===== src/rtl/cms_pkg.sv =====
// Shared definitions for the CMS control sequencer.
//  - cms_state_e : sequencer FSM state encoding
//  - cms_cmd_t   : command record {last, addr, data} at the default widths
//  - cmd_width() : packed command width for any address/data width
package cms_pkg;

   localparam int CMS_ADDR_WIDTH = 8;
   localparam int CMS_DATA_WIDTH = 64;

   typedef enum logic [2:0] {
      ST_IDLE,
      ST_QUIESCE,
      ST_WRITE,
      ST_GAP,
      ST_RESUME
   } cms_state_e;

   typedef struct packed {
      logic                      last;
      logic [CMS_ADDR_WIDTH-1:0] addr;
      logic [CMS_DATA_WIDTH-1:0] data;
   } cms_cmd_t;

   // The FIFO stores commands packed as {last, addr, data}, so one extra bit
   // is needed on top of the address and data fields.
   function automatic int cmd_width(input int aw, input int dw);
      return aw + dw + 1;
   endfunction

endpackage


===== src/rtl/cms_cmd_fifo.sv =====
// Synchronous command FIFO with a registered head word.
// Ports:
//  clk, rst  clock, asynchronous active-high reset
//  push      write wdata (ignored while full)
//  wdata     word to write
//  pop       drop the current head (ignored while empty)
//  head      registered oldest entry, valid while !empty
//  full      occupancy == DEPTH
//  empty     occupancy == 0
//  level     occupancy, 0..DEPTH
module cms_cmd_fifo #(
   parameter int WIDTH = 73,
   parameter int DEPTH = 8
) (
   input  logic                     clk,
   input  logic                     rst,
   input  logic                     push,
   input  logic [WIDTH-1:0]         wdata,
   input  logic                     pop,
   output logic [WIDTH-1:0]         head,
   output logic                     full,
   output logic                     empty,
   output logic [$clog2(DEPTH):0]   level
);

   localparam int AW = $clog2(DEPTH);
   localparam int LW = AW + 1;

   logic [WIDTH-1:0] mem [DEPTH];
   logic [AW-1:0]    wr_ptr;
   logic [AW-1:0]    rd_ptr;
   logic [AW-1:0]    rd_next;
   logic             do_push;
   logic             do_pop;

   assign full    = (level == LW'(DEPTH));
   assign empty   = (level == '0);
   assign do_push = push && !full;
   assign do_pop  = pop && !empty;
   assign rd_next = rd_ptr + AW'(do_pop);

   // Storage array; no reset needed because level/head gate every read.
   always_ff @(posedge clk) begin
      if (do_push) begin
         mem[wr_ptr] <= wdata;
      end
   end

   // Pointers, occupancy and the head register. When the FIFO is (or becomes)
   // empty apart from the incoming word, that word goes straight into the head;
   // otherwise the head is refilled from the entry behind the popped one.
   always_ff @(posedge clk or posedge rst) begin
      if (rst) begin
         wr_ptr <= '0;
         rd_ptr <= '0;
         level  <= '0;
         head   <= '0;
      end else begin
         if (do_push) begin
            wr_ptr <= wr_ptr + AW'(1);
         end
         rd_ptr <= rd_next;
         case ({do_push, do_pop})
            2'b10:   level <= level + LW'(1);
            2'b01:   level <= level - LW'(1);
            default: level <= level;
         endcase
         if (do_push && (level == LW'(do_pop))) begin
            head <= wdata;
         end else if (do_push || do_pop) begin
            head <= mem[rd_next];
         end
      end
   end

endmodule


===== src/rtl/cms_ctrl_sequencer.sv =====
// Host-side configuration sequencer for the continuous monitoring system.
// Buffers host (addr, data, last) commands and replays each batch onto the
// CMS control port as single-cycle write-enable pulses separated by a low
// cycle, optionally pausing monitoring (cms_en low) around the batch.
// Ports:
//  clk, rst            clock, asynchronous active-high reset
//  s_cmd_*             host command stream (valid/ready, addr, data, last)
//  host_en             requested monitoring enable, sampled in IDLE only
//  ctrl_addr/ctrl_wdata/ctrl_write_enable  CMS control port
//  cms_en              CMS monitoring enable
//  busy                sequencer not idle
//  batch_done          one-cycle pulse at the end of each batch
//  cmd_level           command FIFO occupancy
module cms_ctrl_sequencer #(
   parameter int ADDR_WIDTH     = 8,
   parameter int DATA_WIDTH     = 64,
   parameter int FIFO_DEPTH     = 8,
   parameter int PAUSE_MONITOR  = 1,
   parameter int QUIESCE_CYCLES = 4
) (
   input  logic                          clk,
   input  logic                          rst,
   input  logic                          s_cmd_valid,
   output logic                          s_cmd_ready,
   input  logic [ADDR_WIDTH-1:0]         s_cmd_addr,
   input  logic [DATA_WIDTH-1:0]         s_cmd_data,
   input  logic                          s_cmd_last,
   input  logic                          host_en,
   output logic [ADDR_WIDTH-1:0]         ctrl_addr,
   output logic [DATA_WIDTH-1:0]         ctrl_wdata,
   output logic                          ctrl_write_enable,
   output logic                          cms_en,
   output logic                          busy,
   output logic                          batch_done,
   output logic [$clog2(FIFO_DEPTH):0]   cmd_level
);

   import cms_pkg::*;

   localparam int CW = cmd_width(ADDR_WIDTH, DATA_WIDTH);
   localparam int LW = $clog2(FIFO_DEPTH) + 1;
   localparam int QW = $clog2(QUIESCE_CYCLES + 1);

   cms_state_e             state;
   cms_state_e             next_state;
   logic [QW-1:0]          q_cnt;
   logic                   last_flag;
   logic [LW-1:0]          batch_pending;
   logic [CW-1:0]          fifo_head;
   logic                   fifo_full;
   logic                   fifo_empty;
   logic                   push;
   logic                   pop;
   logic                   head_last;
   logic [ADDR_WIDTH-1:0]  head_addr;
   logic [DATA_WIDTH-1:0]  head_data;

   assign s_cmd_ready = !fifo_full && !rst;
   assign push        = s_cmd_valid && s_cmd_ready;
   assign pop         = (state == ST_WRITE);
   assign busy        = (state != ST_IDLE);
   assign head_last   = fifo_head[CW-1];
   assign head_addr   = fifo_head[CW-2 -: ADDR_WIDTH];
   assign head_data   = fifo_head[DATA_WIDTH-1:0];

   cms_cmd_fifo #(
      .WIDTH (CW),
      .DEPTH (FIFO_DEPTH)
   ) u_fifo (
      .clk   (clk),
      .rst   (rst),
      .push  (push),
      .wdata ({s_cmd_last, s_cmd_addr, s_cmd_data}),
      .pop   (pop),
      .head  (fifo_head),
      .full  (fifo_full),
      .empty (fifo_empty),
      .level (cmd_level)
   );

   // Number of complete batches sitting in the FIFO. A batch that is bigger
   // than the FIFO never gets counted until its last word arrives, which is
   // why a full FIFO also starts the sequence.
   always_ff @(posedge clk or posedge rst) begin
      if (rst) begin
         batch_pending <= '0;
      end else begin
         case ({push && s_cmd_last, pop && head_last})
            2'b10:   batch_pending <= batch_pending + LW'(1);
            2'b01:   batch_pending <= batch_pending - LW'(1);
            default: batch_pending <= batch_pending;
         endcase
      end
   end

   // Next-state logic. WRITE always falls into GAP so consecutive pulses are
   // separated by a low cycle; GAP parks when a long batch drains the FIFO.
   always_comb begin
      next_state = state;
      case (state)
         ST_IDLE: begin
            if ((batch_pending != '0) || fifo_full) begin
               next_state = (PAUSE_MONITOR != 0) ? ST_QUIESCE : ST_WRITE;
            end
         end
         ST_QUIESCE: begin
            if (q_cnt == QW'(QUIESCE_CYCLES - 1)) begin
               next_state = ST_WRITE;
            end
         end
         ST_WRITE: next_state = ST_GAP;
         ST_GAP: begin
            if (last_flag) begin
               next_state = ST_RESUME;
            end else if (!fifo_empty) begin
               next_state = ST_WRITE;
            end
         end
         ST_RESUME: next_state = ST_IDLE;
         default:   next_state = ST_IDLE;
      endcase
   end

   // State register plus Moore outputs decoded from next_state, so every
   // output changes on the same edge as the state it belongs to. The head
   // word is captured on entry to WRITE and popped during the WRITE cycle.
   always_ff @(posedge clk or posedge rst) begin
      if (rst) begin
         state             <= ST_IDLE;
         q_cnt             <= '0;
         last_flag         <= 1'b0;
         ctrl_addr         <= '0;
         ctrl_wdata        <= '0;
         ctrl_write_enable <= 1'b0;
         cms_en            <= 1'b0;
         batch_done        <= 1'b0;
      end else begin
         state             <= next_state;
         ctrl_write_enable <= (next_state == ST_WRITE);
         batch_done        <= (next_state == ST_RESUME);
         if (state == ST_QUIESCE) begin
            q_cnt <= q_cnt + QW'(1);
         end else begin
            q_cnt <= '0;
         end
         if (next_state == ST_WRITE) begin
            ctrl_addr  <= head_addr;
            ctrl_wdata <= head_data;
            last_flag  <= head_last;
         end
         if (next_state == ST_IDLE) begin
            cms_en <= host_en;
         end else if ((next_state == ST_QUIESCE) || (PAUSE_MONITOR != 0)) begin
            cms_en <= 1'b0;
         end
      end
   end

endmodule


===== config.mk =====
export PLATFORM = ihp-sg13g2
export DESIGN_NAME = cms_ctrl_sequencer
export DESIGN_NICKNAME = d
export VERILOG_FILES = /design/src/rtl/cms_pkg.sv /design/src/rtl/cms_cmd_fifo.sv /design/src/rtl/cms_ctrl_sequencer.sv
export SDC_FILE = /design/constraint.sdc
export NUM_CORES = 1
export LEC_CHECK = 0
export ABC_CLOCK_PERIOD_IN_PS = 4500
export BUFFER_PORTS_ARGS = -buffer_cell sg13g2_buf_4
export CELL_PAD_IN_SITES_DETAIL_PLACEMENT = 1
export CELL_PAD_IN_SITES_GLOBAL_PLACEMENT = 2
export CORE_MARGIN = 20
export CORE_UTILIZATION = 25
export CTS_CLUSTER_SIZE = 4
export DETAILED_ROUTE_END_ITERATION = 10
export PLACE_DENSITY_LB_ADDON = 0.1
export SLEW_MARGIN = 30
export SYNTH_ARGS = -nofsm -noshare
export SYNTH_HDL_FRONTEND = slang
export SYNTH_SLANG_ARGS = --single-unit

===== constraint.sdc =====
create_clock -name clk -period 4.5 [get_ports clk]
set_input_delay 1.35 -clock clk [delete_from_list [all_inputs] [get_ports clk]]
set_output_delay 1.35 -clock clk [all_outputs]
set_load 0.05 [all_outputs]

===== ihp-sg13g2_excerpts/config.mk =====
# From ihp-sg13g2/config.mk (excerpt)
# A value set with ?= is a default, which the design's own settings replace.
export DONT_USE_CELLS += \
sg13g2_lgcp_1 \
sg13g2_sighold \
sg13g2_slgcp_1 \
sg13g2_dfrbp_2
export IO_PLACER_V ?= Metal2
export IO_PLACER_H ?= Metal3
export MIN_ROUTING_LAYER    ?= Metal2
export MAX_ROUTING_LAYER    ?= Metal5

===== ihp-sg13g2_excerpts/tech.lef =====
# From ihp-sg13g2/lef/sg13g2_tech.lef (excerpt)
LAYER Metal1
  TYPE ROUTING ;
  DIRECTION HORIZONTAL ;
  PITCH 0.42 ;
  WIDTH 0.16 ;
END Metal1
LAYER Metal2
  TYPE ROUTING ;
  DIRECTION VERTICAL ;
  PITCH 0.48 ;
  WIDTH 0.20 ;
END Metal2
LAYER Metal3
  TYPE ROUTING ;
  DIRECTION HORIZONTAL ;
  PITCH 0.42 ;
  WIDTH 0.20 ;
END Metal3
LAYER Metal4
  TYPE ROUTING ;
  DIRECTION VERTICAL ;
  PITCH 0.48 ;
  WIDTH 0.20 ;
END Metal4
LAYER Metal5
  TYPE ROUTING ;
  DIRECTION HORIZONTAL ;
  PITCH 0.42 ;
  WIDTH 0.20 ;
END Metal5
# From ihp-sg13g2/lef/sg13g2_stdcell.lef (excerpt)
SITE CoreSite
  CLASS CORE ;
  SIZE 0.48 BY 3.78 ;
END CoreSite

===== ihp-sg13g2_excerpts/setRC.tcl =====
# From ihp-sg13g2/setRC.tcl (excerpt)
# Resistance in kohm and capacitance in pF, per um of wire. Final timing uses extracted values instead.
set_layer_rc -layer Metal2 -resistance 2.53519E-03 -capacitance 1.69121E-04
set_layer_rc -layer Metal3 -resistance 1.54329E-03 -capacitance 1.82832E-04
set_layer_rc -layer Metal4 -resistance 6.31424E-04 -capacitance 1.66454E-04
set_layer_rc -layer Metal5 -resistance 6.84051E-04 -capacitance 8.57431E-05
set_wire_rc -signal -resistance 2.07259E-03 -capacitance 1.73072E-04
set_wire_rc -clock -resistance 2.48603E-03 -capacitance 1.44812E-04

===== ihp-sg13g2_excerpts/cells.lib =====
/* An excerpt, not the whole library; the values are those that the flow read. It holds, for a
   selection of cell families, the type with the most total area after synthesis of run 1. It also
   covers part of the worst setup path after layout of run 1. Some of that path's arcs have their
   delay table, with only the index points near the path's slews and loads. Of an arc's conditions,
   only those that set its delay on the path are kept. The other tables are samples, cut to their
   first index points. Everything else is left out. */
/* ihp-sg13g2/lib/sg13g2_stdcell_typ_1p20V_25C.lib */
library (sg13g2_stdcell_typ_1p20V_25C) {
  delay_model : table_lookup;
  capacitive_load_unit (1,pf);
  leakage_power_unit : "1pW";
  time_unit : "1ns";
  voltage_unit : "1V";
  input_threshold_pct_fall : 50;
  input_threshold_pct_rise : 50;
  nom_temperature : 25;
  nom_voltage : 1.2;
  output_threshold_pct_fall : 50;
  output_threshold_pct_rise : 50;
  slew_lower_threshold_pct_fall : 20;
  slew_lower_threshold_pct_rise : 20;
  slew_upper_threshold_pct_fall : 80;
  slew_upper_threshold_pct_rise : 80;
  operating_conditions (sg13g2_stdcell_typ_1p20V_25C) {
    process : 1;
    temperature : 25;
    voltage : 1.2;
  }
  power_lut_template (POWER_7x7ds1) {
    variable_1 : input_transition_time;
    variable_2 : total_output_net_capacitance;
  }
  lu_table_template (TIMING_DELAY_7x7ds1) {
    variable_1 : input_net_transition;
    variable_2 : total_output_net_capacitance;
  }
  power_lut_template (passive_POWER_7x1ds1) {
    variable_1 : input_transition_time;
  }
  cell (sg13g2_a21o_1) {
    area : 12.7008;
    cell_leakage_power : 158.296;
    pin (X) {
      direction : "output";
      function : "((A1*A2)+B1)";
    }
    pin (A1) {
      direction : "input";
      capacitance : 0.00271758;
    }
    pin (A2) {
      direction : "input";
      capacitance : 0.00280734;
    }
    pin (B1) {
      direction : "input";
      capacitance : 0.00263163;
    }
  }
  cell (sg13g2_a21oi_1) {
    area : 9.072;
    pin (Y) {
      direction : "output";
      function : "!((A1*A2)+B1)";
      timing () {
        related_pin : "B1";
        timing_sense : negative_unate;
        timing_type : combinational;
        when : "(A1 * !A2)";
        cell_rise (TIMING_DELAY_7x7ds1) {
          index_1 ("0.0186, 0.0966");
          index_2 ("0.001, 0.0234");
          values ( \
            "0.0442518, 0.177882", \
            "0.0714742, 0.213119" \
          );
        }
      }
    }
    pin (A1) {
      direction : "input";
      capacitance : 0.00301392;
    }
    pin (A2) {
      direction : "input";
      capacitance : 0.00304949;
    }
    pin (B1) {
      direction : "input";
      capacitance : 0.00287829;
    }
  }
  cell (sg13g2_buf_4) {
    area : 14.5152;
    pin (X) {
      direction : "output";
      function : "A";
      timing () {
        related_pin : "A";
        timing_sense : positive_unate;
        timing_type : combinational;
        cell_rise (TIMING_DELAY_7x7ds1) {
          index_1 ("0.0186, 0.0966, 0.174, 0.3294");
          index_2 ("0.001, 0.0936");
          values ( \
            "0.0708627, 0.146472", \
            "0.112562, 0.189354", \
            "0.142069, 0.221334", \
            "0.186016, 0.270647" \
          );
        }
        cell_fall (TIMING_DELAY_7x7ds1) {
          index_1 ("0.0186, 0.0966");
          index_2 ("0.001, 0.0936");
          values ( \
            "0.0624446, 0.126646", \
            "0.0998451, 0.165055" \
          );
        }
      }
    }
    pin (A) {
      direction : "input";
      capacitance : 0.00370215;
    }
  }
  cell (sg13g2_dfrbpq_1) {
    area : 48.9888;
    cell_leakage_power : 510.516;
    pin (Q) {
      direction : "output";
      function : "IQ";
    }
    pin (CLK) {
      direction : "input";
      capacitance : 0.00276968;
      internal_power () {
        rise_power (passive_POWER_7x1ds1) {
          index_1 ("0.0186, 0.0966, 0.174");
          values ( \
            "0.0110468, 0.0106605, 0.0106869" \
          );
        }
      }
    }
    pin (D) {
      direction : "input";
      capacitance : 0.00141962;
    }
    pin (RESET_B) {
      direction : "input";
      capacitance : 0.00508666;
    }
    ff (IQ,IQN) {
      clear : "RESET_B'";
      clocked_on : "CLK";
      next_state : "D";
    }
  }
  cell (sg13g2_mux2_1) {
    area : 18.144;
    cell_leakage_power : 246.339;
    pin (X) {
      direction : "output";
      function : "(!S*A0)+(S*A1)";
      internal_power () {
        related_pin : "S";
        rise_power (POWER_7x7ds1) {
          index_1 ("0.0186, 0.0966, 0.174");
          index_2 ("0.001, 0.0234, 0.039");
          values ( \
            "0.00907677, 0.00945737, 0.00948487", \
            "0.00898543, 0.00934673, 0.00940513", \
            "0.00895423, 0.00924473, 0.00930633" \
          );
        }
      }
    }
    pin (A0) {
      direction : "input";
      capacitance : 0.00278055;
    }
    pin (A1) {
      direction : "input";
      capacitance : 0.00288461;
    }
    pin (S) {
      direction : "input";
      capacitance : 0.00505031;
    }
  }
  cell (sg13g2_nand2_1) {
    area : 7.2576;
    cell_leakage_power : 81.2456;
    pin (Y) {
      direction : "output";
      function : "!(A*B)";
    }
    pin (A) {
      direction : "input";
      capacitance : 0.00288593;
    }
    pin (B) {
      direction : "input";
      capacitance : 0.00297812;
    }
  }
}

Use of the excerpt's cells after synthesis of run 1
Instances and area: dfrbpq_1 (number 752, area of all instances 36839.6 µm²); mux2_1 (number 862, area of all instances 15640.1 µm²); a21o_1 (number 277, area of all instances 3518.1 µm²); nand2_1 (number 231, area of all instances 1676.5 µm²); buf_4 (number 76, area of all instances 1103.2 µm²); a21oi_1 (number 21, area of all instances 190.5 µm²); other types (33) (number 1098, area of all instances 11618.5 µm²); all cells (number 3317, area of all instances 70586.5 µm²).

Cell delays on the worst setup path of the routed design of run 1
With extracted wires. A load is pins plus wire; the timer also models wire resistance, so a delay can differ from the table's value at that load.

Path kind: input-to-output. Input arrival: 1.3500 ns.

Arc by arc: buf_4 (timing arc A->X, transitions fall->fall, wire delay to the input 0.0005 ns, input slew 0.0010 ns, fanout 4, output load 0.0158 pF, cell delay 0.0642 ns, arrival at the output 1.4147 ns); a21oi_1 (timing arc B1->Y, transitions fall->rise, wire delay to the input 0.0001 ns, input slew 0.0259 ns, fanout 1, output load 0.0163 pF, cell delay 0.1386 ns, arrival at the output 1.5534 ns); buf_4 (timing arc A->X, transitions rise->rise, wire delay to the input 0.0004 ns, input slew 0.1580 ns, fanout 1, output load 0.0538 pF, cell delay 0.1802 ns, arrival at the output 1.7341 ns).

Arrival: 1.7350 ns. Data required time: 3.1500 ns. Setup slack: 1.4150 ns.

==> results summary, run 1 <==
The clock net in this run drives a total of 752 sinks. The power density over cell area is 393 mW/mm². 0 antenna diodes ended up in the layout. The horizontal die dimension is 571 µm.

The count of cell types in the netlist came out at 39. The final reports fail on fanout limit. The flow ran to the end, but the final reports show violations. The I/O pin count came out at 158. The worst flop-to-flop path endpoint is u_fifo.head[57]$_DFFE_PP0P_.

At the pin with the least slew margin, the transition time is 0.950 ns. The total die area is 0.326 mm². STA classifies the critical path startpoint as an input pin. The sequential power share is 43.1%.

TritonCTS built the clock tree. The sum of routed wire segments on Metal2 is 90.0 mm. The nature of the critical path endpoint is an output port. The number of buffers inserted to repair setup after CTS came out at 0. IR analysis of the VDD net gives a maximum drop of 4.02 mV.

The critical path is of the input pin to output port type. At the later pin of the worst-skew pair, clock insertion delay measures 0.43 ns. The total detailed-routing wirelength came out at 179 mm. The number of detailed-route iterations in the first pass is 4.

The max-fanout violation count came out at 1. The synthesized area is 0.0706 mm². The final layout contains 4515 nets. The tree is rooted in a sg13g2_buf_16. The count of hold buffers inserted by post-cts repair came out at 0. The HPWL after detailed placement is 136 mm. The number of placed instances, taps included came out at 4199. The worst slew slack as a fraction of its limit came out at 62.1%.

Summing all placed instances gives a cell area of 0.0767 mm². The setup slack of the most critical reg-to-reg path came out at 1.62 ns. The filler cell count in the final layout came out at 18900. The Metal4 usage in global routing came out at 0%. The total clock buffers created by CTS came out at 237. The path type of the worst min-delay path is register to register.

Row generation in the floorplan step produced 139 rows. Hold is met by 0.275 ns. The post-layout instance count excluding filler cells is 4440. The count of inserted tapcells is 0.

The standby leakage power came out at 12300 nW. The Metal2 routing resource usage after global routing is 15.6%. In this run the remaining antenna-violating nets after routing total 0.

The total overflow reported by the global router came out at 0. The share of total power in the clock network is 31.1%. The share of total power dissipated in combinational logic is 25.8%. The number of global-route vias before repair was 31300. The post-CTS resize count is 0. The origin of the critical flop-to-flop path is u_fifo.level[3]$_DFFE_PP0P_. The start point of the worst hold path is batch_pending[3]$_DFFE_PP0P_. The maximum clock rate is 0.324 GHz. For this run, the number of Yosys warnings is 1. The post-route clock period utilization came out at 68.6%.

The final hold violation count is 0. In this run the standard cell core region covers 0.279 mm². The routability-driven placement congestion ratio is 0.475. The via count is 27000. The clock slew at the register clock pins of the worst setup and hold paths is 0.02 ns. Setup repair after global routing left no endpoint under its margin. Compared with the post-synthesis result, the final layout area differs by 24.1%. The starting density of the core came out at 25.3%.

The share of the yosys chip area belonging to registers came out at 52.2%. The number of cells on the worst reg-to-reg path is 10. In the detailed route, the total length drawn on Metal4 is 782 µm. The maximum root-to-sink buffer count came out at 4. The height of the chip came out at 571 µm. The arrival time reported for the critical path endpoint is 1.74 ns. The proportion of layout cells with a drive suffix above 1 is 10.2%. The post-synthesis cell count came out at 3317. Between clock sinks in the finished design, the worst skew comes to 0.00937 ns. The total count of max-transition violations in the final report is 0.

The total power consumption of the routed design came out at 34.4 mW. The worst hold endpoint is batch_pending[3]$_DFFE_PP0P_. The number of design-rule violations left by the first detailed-router iteration is 780.

In this run the power spent charging and discharging nets is 8.84 mW. Metal2 is the most crowded layer. The global-route wire length before repair is 261 mm. The routed design could run at a clock period as short as 3.09 ns. The number of instances on the worst hold path came out at 1.

The number of levels in the clock H-tree came out at 5. The Metal3 track demand over resource in global routing is 12.8%. In this run the worst path has a maximum fanout of 4.

The total of flip-flops plus latches after synthesis came out at 752. The total of buffers placed on input and output ports came out at 157. The DRC violation count after routing came out at 0. The post-synthesis average cell area is 21.3 µm². The Metal3 wirelength from detailed routing is 88.4 mm. The routed wirelength normalized by instance count is 40.4 µm.

For this run, the total global-route usage over all layers was measured as 7.05%. The number of violations of the max-capacitance limit came out at 0. Entering global routing, the biggest net connects 17 pins. The post-route setup TNS is 0 ns. In the routed layout, each cell is associated on average with a via count of 6.09.

The data required time of the worst path came out at 3.15 ns. Once layout is done, the placed cells without fillers occupy 0.0876 mm². The switching part of the total is 25.7%.

The number of antenna violations at the first check in global routing is 2. The internal power is 25.6 mW. The number of failing setup endpoints in the final timing report is 0.
[Yosys cell counts (all sizes together)]
cell type / count / area share [%]
mux2: 862 / 22
dfrbpq: 752 / 52
buf: 370 / 6.0
a21o: 277 / 5.0
nand2: 232 / 2.4
a22oi: 216 / 3.3
o21ai: 88 / 1.1
nand2b: 80 / 1.0
nand3: 77 / 0.99
a221oi: 76 / 1.6
nand4: 76 / 1.2
and2: 72 / 0.93
a21oi: 22 / 0.29
nor2: 22 / 0.24
inv: 18 / 0.14
nor3: 15 / 0.25
xnor2: 11 / 0.23
nor2b: 10 / 0.13
or3: 7 / 0.13
and3: 6 / 0.11
nand3b: 6 / 0.11
nor4: 5 / 0.11
xor2: 5 / 0.10
and4: 4 / 0.082
or2: 4 / 0.051
mux4: 2 / 0.11
or4: 1 / 0.021
tiehi: 1 / 0.010
[registers in the layout, indices dropped and copies added, names as in the netlist, 2 cells and up]
signal         cells
u_fifo.rd_ptr      3
state              2
u_fifo.wr_ptr      3
u_fifo.mem       584
batch_pending      4
q_cnt              3
u_fifo.level       4
u_fifo.head       73
ctrl_addr          8
ctrl_wdata        64
[power by group through the flow]
| stage | clock network, mW | registers (mW) | logic [mW] |
|---|---|---|---|
| 2_1_floorplan | 0 | 14.8 | 6.41 |
| 3_3_place_gp | 0 | 14.9 | 9.04 |
| 3_5_place_dp | 0 | 15.0 | 9.08 |
| 4_1_cts | 10.9 | 14.9 | 9.14 |
| 5_1_grt | 11.2 | 15.2 | 9.93 |
| 6_report | 10.7 | 14.8 | 8.88 |
[cells in the final DEF (no fill, tap or decap), types with 9 or more instances in the layout]
master and instances:
sg13g2_nand3_1 77, sg13g2_o21ai_1 88, sg13g2_buf_4 165, sg13g2_buf_1 471, sg13g2_a221oi_1 76, sg13g2_tiehi 584, sg13g2_and2_1 72, sg13g2_buf_16 241
sg13g2_dfrbpq_1 752, sg13g2_mux2_1 862, sg13g2_nand4_1 76, sg13g2_a22oi_1 216, sg13g2_nand2_1 231, sg13g2_a21o_1 277, sg13g2_inv_1 17, sg13g2_xnor2_1 11
sg13g2_nor3_1 9, sg13g2_buf_2 31, sg13g2_a21oi_1 21, sg13g2_nor2_1 20, sg13g2_nand2b_1 80, sg13g2_nor2b_1 9
[per-layer routing]
layer / vias to the layer above / part of all wire, %
Metal3: 119 / 49
Metal5: - / 0.0028
Metal2: 12600 / 50
Metal4: 3 / 0.44
Metal1: 14300 / -
[cells by family after synthesis]
family	Yosys count	synth area share, %
muxes	864	22.3
DFF	752	52.2
AOI/OAI and AO/OA	679	11.3
and+or+nand+nor	617	7.73
buffers and inverters	388	6.18
xor gates and xnor gates	16	0.329
other	1	0.0103
[through the flow]
step / setup slack, ns / util, %
2_1_floorplan: 0.0856 / -
3_3_place_gp: 1.03 / 27.5
3_5_place_dp: 0.981 / 27.5
4_1_cts: 1.31 / 31.4
5_1_grt: 1.12 / 31.4
6_report: 1.41 / 31.4
[final cells by class]
class                      instances  area [µm²]  area share (%)
tie                              584        4240            4.84
timing repair buffer             669        6140            7.01
inverter                          18        99.8           0.114
multi-input combinational       2176       29400            33.5
sequential                       752       36800            42.0
clock buffer                     241       10900            12.5
[worst max-delay path by stage]
stage	startpoint	end	slack, ns
2_1_floorplan	rst	batch_done$_DFF_PP0_	0.09
3_3_place_gp	rst	u_fifo.mem[1][60]$_DFFE_PP_	1.03
3_5_place_dp	rst	u_fifo.mem[3][61]$_DFFE_PP_	0.98
4_1_cts	u_fifo.level[3]$_DFFE_PP0P_	u_fifo.head[57]$_DFFE_PP0P_	1.31
5_1_grt	u_fifo.level[3]$_DFFE_PP0P_	u_fifo.head[57]$_DFFE_PP0P_	1.12
6_report	rst	s_cmd_ready	1.41
[worst max-delay path: stages]
cell,delay [ns]
sg13g2_buf_4,0.06
sg13g2_a21oi_1,0.14
sg13g2_buf_4,0.18
No activity file was read; power rests on OpenSTA's default activity.
==> inputs of run 2 (changes only) <==
--- a/config.mk
+++ b/config.mk
@@ -5,7 +5,7 @@
 export SDC_FILE = /design/constraint.sdc
 export NUM_CORES = 1
 export LEC_CHECK = 0
-export ABC_CLOCK_PERIOD_IN_PS = 4500
+export ABC_CLOCK_PERIOD_IN_PS = 2740
 export BUFFER_PORTS_ARGS = -buffer_cell sg13g2_buf_4
 export CELL_PAD_IN_SITES_DETAIL_PLACEMENT = 1
 export CELL_PAD_IN_SITES_GLOBAL_PLACEMENT = 2
==> constraint.sdc (replaced) <==
create_clock -name clk -period 2.74 [get_ports clk]
set_input_delay 0.822 -clock clk [delete_from_list [all_inputs] [get_ports clk]]
set_output_delay 0.822 -clock clk [all_outputs]
set_load 0.05 [all_outputs]
==> run 2 against run 1 <==
  * The flow still finishes with violations (fanout limit)
  * Die area did not move
  * Critical path depth rose by 7
  * Worst hold slack improved by 0.0020 ns
  * Count of clock-buffer cells in the layout did not move
  * Design area rose by 1.4%
  * Non-clock buffer count rose by 56
  * Sequential power rose by 64%
  * Clock skew rose by 0.0032 ns
  * Combinational power rose by 68%
  * Clock power rose by 64%
==> results summary, run 2 (synthesis results as in run 1) <==
The signal on the critical path passes through buf_4 -> buf_1 -> buf_1 -> buf_1 -> mux2_1 -> nand2_1 -> nand4_1 -> a221oi_1 -> a21o_1 -> o21ai_1. The worst register-to-register path has a depth of 10. After detailed routing, the wire length on Metal2 is 91.1 mm. Post-CTS timing repair inserted 0 buffers for setup. The worst hold path begins at batch_pending[3]$_DFFE_PP0P_.

Global routing used 7.04% of the available tracks. The total die area came out at 0.326 mm². The number of detailed-route iterations in the first pass came out at 4. The CTS sink count is 752.

The insertion delay of the later-clocked pin in the worst-skew pair came out at 0.44 ns. For this block, the via count after detailed routing is 27200. The final hold violation count is 0. For this run, design rule violations remaining after detail routing come to 0.

The total count of max-transition violations in the final report is 0. The horizontal die dimension is 571 µm. The number of buffers and inverters on the critical path is 4. The I/O pin count is 158. TritonCTS built the clock tree. The power density over cell area is 639 mW/mm². The family of cells with the greatest summed delay on the critical path is buffers and inverters. In this run the vertical extent of the chip is 571 µm. Setup repair after global routing left no endpoint under its margin.

The final worst slack came out at 0.384 ns. The kind of critical path is register to register. In the layout the commonest cells are 862 x sg13g2_mux2_1, 752 x sg13g2_dfrbpq_1, 584 x sg13g2_tiehi. STA classifies the critical path startpoint as a register. After detailed routing, no signal wire sits above Metal5. The total number of nets in the final design came out at 4571. The startpoint identified for the worst register-to-register timing path is u_fifo.rd_ptr[2]$_DFF_PP0_. After floorplanning, the core was sized to cover 0.279 mm². The setup check on the worst reg-to-reg path leaves a slack of 0.38 ns. The critical-path maximum fanout is 8. The nature of the critical path endpoint is a register. The total detailed-routing wirelength came out at 179 mm.

The register with the most flip-flops in the final layout is u_fifo.mem. The largest incremental delay on the critical path is 0.33 ns. The number of global-route vias before repair came out at 31000. IR analysis of the VDD net gives a maximum drop of 10.7 mV.

The global-route wire length before repair is 260 mm. The path with the worst hold slack has its endpoint at batch_pending[3]$_DFFE_PP0P_. Hold repair after CTS inserted 0 buffers. The post-detailed-route via-to-cell ratio came out at 6.06. The wire-length estimate of the detail-placed layout is 136 mm. The number of flip-flops under the largest register name is 584.

In this run, post-CTS repair resized a total of 0 instances. The number of placement rows came out at 139. The maximum root-to-sink buffer count is 4. The checks that failed: fanout limit. The number of failing setup endpoints in the final timing report came out at 0. The count of inserted tapcells is 0. The max-fanout violation count came to 1. The flow ran to the end, but the final reports show violations.

STA puts the critical path data arrival time at 2.67 ns. The routability-driven placement congestion ratio came out at 0.472. The proportion of layout cells with a drive suffix above 1 is 12.2%. The total clock buffers created by CTS came out at 237. The routed wirelength normalized by instance count is 39.8 µm.

The clock period minus final worst setup slack is 2.36 ns. The worst slew slack as a fraction of its limit came out at 77.4%. The post-route setup TNS came out at 0 ns. Counting instances, the worst hold path has a depth of 1.

In this run the number of H-tree levels came out at 5. The number of violations of the max-capacitance limit came out at 0. The largest individual stage delay along the critical path comes from the cell sg13g2_a221oi_1. The count of nets left with antenna violations once routing finished came out at 0. Once the floorplan was initialized, standard cells occupied 25.3% of the core.

The largest registers in the layout are u_fifo.mem x584, u_fifo.head x73, ctrl_wdata x64. The library cell used most frequently in the layout, excluding fill and tap cells, is sg13g2_mux2_1. The post-route clock period utilization came out at 86.0%.

The cell repeated most along the worst path is sg13g2_buf_1. The total power consumption of the routed design came out at 56.8 mW. After the first detailed-routing iteration, the DRC count stood at 828. Timing would allow up to 0.424 GHz. The endpoint identified for the worst register-to-register timing path is u_fifo.head[17]$_DFFE_PP0P_. The synthesis-to-finish area growth is 25.9%. Timing analysis after detailed placement gives a worst setup slack of 0.203 ns. The slew at the pin closest to its max-slew limit is 0.568 ns. After global routing the overflow that remains totals 0. The min-delay analysis places its worst path in the category register to register. CTS placed an instance of sg13g2_buf_16 at the clock tree root. The standby leakage power came out at 12300 nW. The clock arrives with 0.0126 ns of skew.

The number of antenna violations at the first check in global routing came out at 2. The wire length on Metal4 is 994 µm. After detailed routing, the Metal3 layer carries 87.0 mm of wire. Entering global routing, the biggest net connects 17 pins. The number of diodes came out at 0.

Clock-pin slew was measured on the worst setup and hold paths at 0.02 ns. The total of buffers placed on input and output ports is 157. The number of cells on the critical path is 10.

The data required time of the worst path came out at 3.06 ns.
run 2: cell types whose count changed in the layout (fill, tap and decap cells not counted):
cell,delta
sg13g2_inv_1,-1
sg13g2_buf_2,+35
sg13g2_buf_1,-37
sg13g2_buf_8,+28
sg13g2_buf_4,+28
sg13g2_inv_2,+1
sg13g2_buf_16,+2
run 2: metal layers:
| metal | up-vias | track usage [%] |
|---|---|---|
| Metal1 | 14500 | - |
| Metal2 | 12600 | 15.8 |
| Metal3 | 129 | 12.6 |
| Metal4 | 2 | 0 |
| Metal5 | - | 0 |
run 2: cell type report:
| cell class | instances | area [µm²] |
|---|---|---|
| fill | 18900 | 190000 |
| sequential | 752 | 36800 |
| multi-input combinational | 2176 | 29400 |
| clock buffer | 241 | 10900 |
| timing repair buffer | 725 | 7350 |
| tie | 584 | 4240 |
| inverter | 18 | 102 |
run 2: worst max-delay path by stage:
stage                     slack [ns]                        start                     endpoint
after floorplan                 0.26                          rst         batch_done$_DFF_PP0_
after global placement          0.22         batch_done$_DFF_PP0_  u_fifo.head[59]$_DFFE_PP0P_
after detailed placement        0.20  u_fifo.level[2]$_DFFE_PP0P_  u_fifo.head[58]$_DFFE_PP0P_
after CTS                       0.16         batch_done$_DFF_PP0_  u_fifo.head[58]$_DFFE_PP0P_
after global routing            0.13         batch_done$_DFF_PP0_  u_fifo.head[21]$_DFFE_PP0P_
final                           0.38   u_fifo.rd_ptr[2]$_DFF_PP0_  u_fifo.head[17]$_DFFE_PP0P_
run 2: report_power, final:
| part | internal, mW | switching [mW] | total, mW |
|---|---|---|---|
| combinational | 7.47 | 7.47 | 14.9 |
| clock | 12.7 | 4.81 | 17.6 |
| sequential | 22.0 | 2.28 | 24.3 |
run 2: through the flow:
stage | area (µm²) | util, % | hold slack, ns | instances
after floorplan | 74800 | - | 0.261 | 3900
after global placement | 77900 | 27.9 | 0.271 | 4255
after detailed placement | 77900 | 27.9 | 0.276 | 4255
after CTS | 88800 | 31.9 | 0.282 | 4496
after global routing | 88800 | 31.9 | 0.288 | 4496
final | 88800 | 31.9 | 0.277 | 4496
==> inputs of run 3 (changes only) <==
--- a/config.mk
+++ b/config.mk
@@ -5,15 +5,13 @@
 export SDC_FILE = /design/constraint.sdc
 export NUM_CORES = 1
 export LEC_CHECK = 0
+export ABC_AREA = 1
 export ABC_CLOCK_PERIOD_IN_PS = 2740
 export BUFFER_PORTS_ARGS = -buffer_cell sg13g2_buf_4
-export CELL_PAD_IN_SITES_DETAIL_PLACEMENT = 1
-export CELL_PAD_IN_SITES_GLOBAL_PLACEMENT = 2
 export CORE_MARGIN = 20
 export CORE_UTILIZATION = 25
 export CTS_CLUSTER_SIZE = 4
 export DETAILED_ROUTE_END_ITERATION = 10
-export PLACE_DENSITY_LB_ADDON = 0.1
 export SLEW_MARGIN = 30
 export SYNTH_ARGS = -nofsm -noshare
 export SYNTH_HDL_FRONTEND = slang
==> run 3 against run 2 <==
  * The flow still finishes with violations (fanout limit)
  * Synthesized cell count increased by 17%
  * Sequential power decreased by 2%
  * Maximum frequency shrank 3.2%
  * Critical path type unchanged
  * Core utilization grew 0.38 points
  * Worst setup slack worse by 0.078 ns
  * Critical path depth up 4
  * Highest routed layer unchanged
  * Area after synthesis is 7.8% lower
==> results summary, run 3 <==
The run finished, with violations left. The checks that failed: fanout limit. The count of buffers added on input and output ports is 157. The number of global-route vias before repair came out at 30000. The total overflow reported by the global router came out at 0.

Dividing the synthesized area by the synthesized cell count gives 16.8 µm². The portion of total power attributed to combinational logic is 24.6%. The total clock buffers created by CTS is 237.

The via count came out at 28900. The insertion delay of the later-clocked pin in the worst-skew pair came out at 0.42 ns. For this run, the top clock speed supported by timing is 0.411 GHz.

Cell internal power was estimated by the tool at 40.5 mW. The H-tree generated during clock tree synthesis spans 5 levels. The maximum resistive drop on vdd is 16.5 mV. The CTS sink count is 752. Setup violations remaining at the end of the flow were counted as 0. The HPWL after detailed placement came out at 111 mm. No sink is reached through more buffers than the 4 on the longest clock path.

The synthesized area is 0.0651 mm². The number of diodes is 0. The sequential power share came out at 43.6%.

The type of origin of the critical path is a register. After layout, the minimum clock period comes to 2.43 ns. The data required time of the worst path is 3.03 ns.

The synthesis-to-finish area growth came out at 27.8%. In the final timing run, aggregate negative setup slack is 0 ns. The largest individual stage delay along the critical path comes from the cell sg13g2_buf_1. The number of buffers inserted to repair setup after CTS is 0.

Ranked by flip-flop count, first place goes to u_fifo.mem. The routability-driven placement congestion ratio is 0.487. The total power consumption of the routed design is 54.7 mW. The critical path goes through nor2_1 -> nand3_1 -> nand2_1 -> nand2b_1 -> nand2_1 -> buf_2 -> buf_2 -> buf_2 -> buf_1 -> buf_1 -> nand3_1 -> nand3_1 -> nand3_1 -> a21oi_1. Max-cap violations in this run came to 0.

After the first detailed-routing iteration, the DRC count stood at 1235. The setup slack at placement came out at 0.169 ns. In the layout the commonest cells are 752 x sg13g2_dfrbpq_1, 633 x sg13g2_nand2_1, 597 x sg13g2_o21ai_1. Summed over all instances, the cell type with the most area after synthesis is sg13g2_dfrbpq_1.

The max-fanout violation count came out at 1. The count of yosys warnings during synthesis is 1. The largest registers in the layout are u_fifo.mem x584, u_fifo.head x73, ctrl_wdata x64. The switching power summed over all nets came out at 14.2 mW. The routed design uses 2.61 mm of Metal4 wire. The clock slew at the register clock pins of the worst setup and hold paths came out at 0.02 ns.

The proportion of layout cells with a drive suffix above 1 is 10.0%. Setup repair after global routing left no endpoint under its margin. The horizontal die dimension came out at 550 µm. After synthesis, the cell types taking the most area are sg13g2_dfrbpq_1 57%, sg13g2_o21ai_1 8.3%, sg13g2_nand3_1 8.1%, sg13g2_nand2_1 7.1%, sg13g2_nand2b_1 6.6%.

The most common cell after layout, fill and taps aside is sg13g2_dfrbpq_1. For the pin with the worst max-slew slack, the measured transition is 0.374 ns. The die covers 0.303 mm². The standby leakage power came out at 11500 nW. The fraction of synthesized cell area taken by the top area cell type came out at 56.6%. The sum of routed wire segments on Metal2 is 73.5 mm. The DRC violation count after routing came out at 0. The final hold violation count was 0. The total routing resource utilization after global routing is 6.10%.

The critical-path maximum fanout came out at 8. The height of the chip is 550 µm. The count of hold buffers inserted by post-cts repair is 0. The worst hold path belongs to the class register to register. The start point of the worst hold path is q_cnt[0]$_DFF_PP0_. The worst setup path is captured at a register. The clock root buffer is sg13g2_buf_16. The arrival time reported for the critical path endpoint came out at 2.73 ns. The number of antenna violations at the first check in global routing was 0.

The switching part of the total is 26.0%. The post-CTS resize count came out at 0. The count of cell types in the netlist came out at 31.

The routed wirelength normalized by instance count is 28.5 µm. The post-synthesis cell count came out at 3876. The count of nets left with antenna violations after detail routing came out at 0. The share of total power in the clock network is 31.7%. The flow inserted 0 tap cells.

In this run the worst setup path begins at u_fifo.level[1]$_DFFE_PP0P_. Counting instances in the post-synthesis netlist gives the leading cell types as 752 x sg13g2_dfrbpq_1, 633 x sg13g2_nand2_1, 597 x sg13g2_o21ai_1. The origin of the critical flop-to-flop path is u_fifo.level[1]$_DFFE_PP0P_. The number of placement rows is 134. The number of detailed-route iterations in the first pass came out at 5. The power density over cell area came out at 658 mW/mm². In this run the tightest slew margin relative to its limit is 85.1%.

The kind of critical path is register to register. The critical path contains buffers and inverters numbering 5 combined. The CTS tree is built. The total of flip-flops plus latches after synthesis is 752. The flip-flop cell with the highest count after synthesis is sg13g2_dfrbpq_1. The largest incremental delay on the critical path is 0.24 ns. The total count of max-transition violations in the final report came to 0. In this run the count of I/O pins placed on the die edge is 158.

Of the synthesized area, sequential elements account for 56.6%. Fill cells in the final layout number 16600. The leading cell type by number of instances after synthesis is sg13g2_dfrbpq_1. The net count of the finished layout is 5167. The starting density of the core is 25.2%. The Metal3 wirelength from detailed routing came out at 69.2 mm.

In this design, the largest share of critical-path delay is due to simple AND/OR/NAND/NOR gates. After layout, the worst path uses 88.8% of the clock period. The number of flip-flops under the largest register name came out at 584. Summed over all layers, the routed wires come to 145 mm. The global-route wire length before repair is 219 mm.

The largest clock skew in the final design is 0.0135 ns. Counting stages on the worst path, the most repeated cell is sg13g2_nand3_1. The post-detailed-route via-to-cell ratio is 5.68. In the post-route analysis, the smallest setup slack over all paths is 0.306 ns. The largest net degree at the start of global routing is 17. The core area came out at 0.258 mm².
[run 3: changes by cell type after synthesis, moves of 134 or more]
cell,previous run,this run
sg13g2_a21oi_1,21,155
sg13g2_nand2_1,231,633
sg13g2_a21o_1,277,0
sg13g2_nand2b_1,80,477
sg13g2_mux2_1,862,75
sg13g2_o21ai_1,88,597
sg13g2_a22oi_1,216,0
sg13g2_nand3_1,77,578
sg13g2_inv_1,17,171
[run 3: kinds of logic (layout without fill, tap and decap cells)]
kind of cell | after synthesis | after routing | share of synthesized area, %
other | 1 | 584 | 0.0111
DFF | 752 | 752 | 56.6
muxes | 75 | 75 | 2.09
and+or+nand+nor | 1808 | 1808 | 23.3
xor gates and xnor gates | 12 | 12 | 0.268
AOI/OAI and AO/OA | 753 | 753 | 10.5
buffers and inverters | 475 | 1108 | 7.23
[run 3: cell type report]
cell class	instances	area (µm²)	share of cell area, %
Multi-Input combinational cell	2648	23600	28.3
Inverter	175	969	1.16
Sequential cell	752	36800	44.3
Timing Repair Buffer	692	6680	8.02
Clock buffer	241	10900	13.1
Tie cell	584	4240	5.09
[run 3: routing by layer]
metal / vias up / track usage, % / share of wire (%)
Metal5: - / 0 / 0.0055
Metal4: 4 / 0.109 / 1.8
Metal3: 408 / 10.7 / 48
Metal2: 13200 / 13.8 / 51
Metal1: 15400 / - / -
[run 3: stage by stage]
stage | cell area, µm² | utilization (%) | std cells | hold slack, ns
6_report | 83200 | 32.2 | 5092 | 0.267
5_1_grt | 83200 | 32.2 | 5092 | 0.287
4_1_cts | 83200 | 32.2 | 5091 | 0.264
3_5_place_dp | 72300 | 28.0 | 4850 | 0.258
3_3_place_gp | 72300 | 28.0 | 4850 | 0.257
2_1_floorplan | 69300 | - | 4459 | 0.245
[run 3: worst paths after layout]
path	to	slack (ns)	cells after the start
min in group asynchronous	u_fifo.level[3]$_DFFE_PP0P_	0.77	2
min reg2reg	q_cnt[0]$_DFF_PP0_	0.27	1
min	q_cnt[0]$_DFF_PP0_	0.27	1
max in group asynchronous	u_fifo.head[49]$_DFFE_PP0P_	1.28	4
max reg2reg	u_fifo.head[52]$_DFFE_PP0P_	0.31	14
max	u_fifo.head[52]$_DFFE_PP0P_	0.31	14
[run 3: worst reg2reg max path: cells and delay by family, from the launching register on]
kind,cells,stage delay [ns]
compound gates,1,0.08
buf+inv,5,0.95
simple gates,8,1.06
flops,1,0.23
[run 3: power by group through the flow]
stage | logic, mW | registers [mW] | clock network, mW
final | 13.5 | 23.9 | 17.4
after global placement | 13.1 | 23.9 | 0
after floorplan | 9.37 | 24.2 | 0
after global routing | 15.0 | 24.3 | 18.0
after detailed placement | 13.4 | 24.0 | 0
after CTS | 13.5 | 23.9 | 17.4
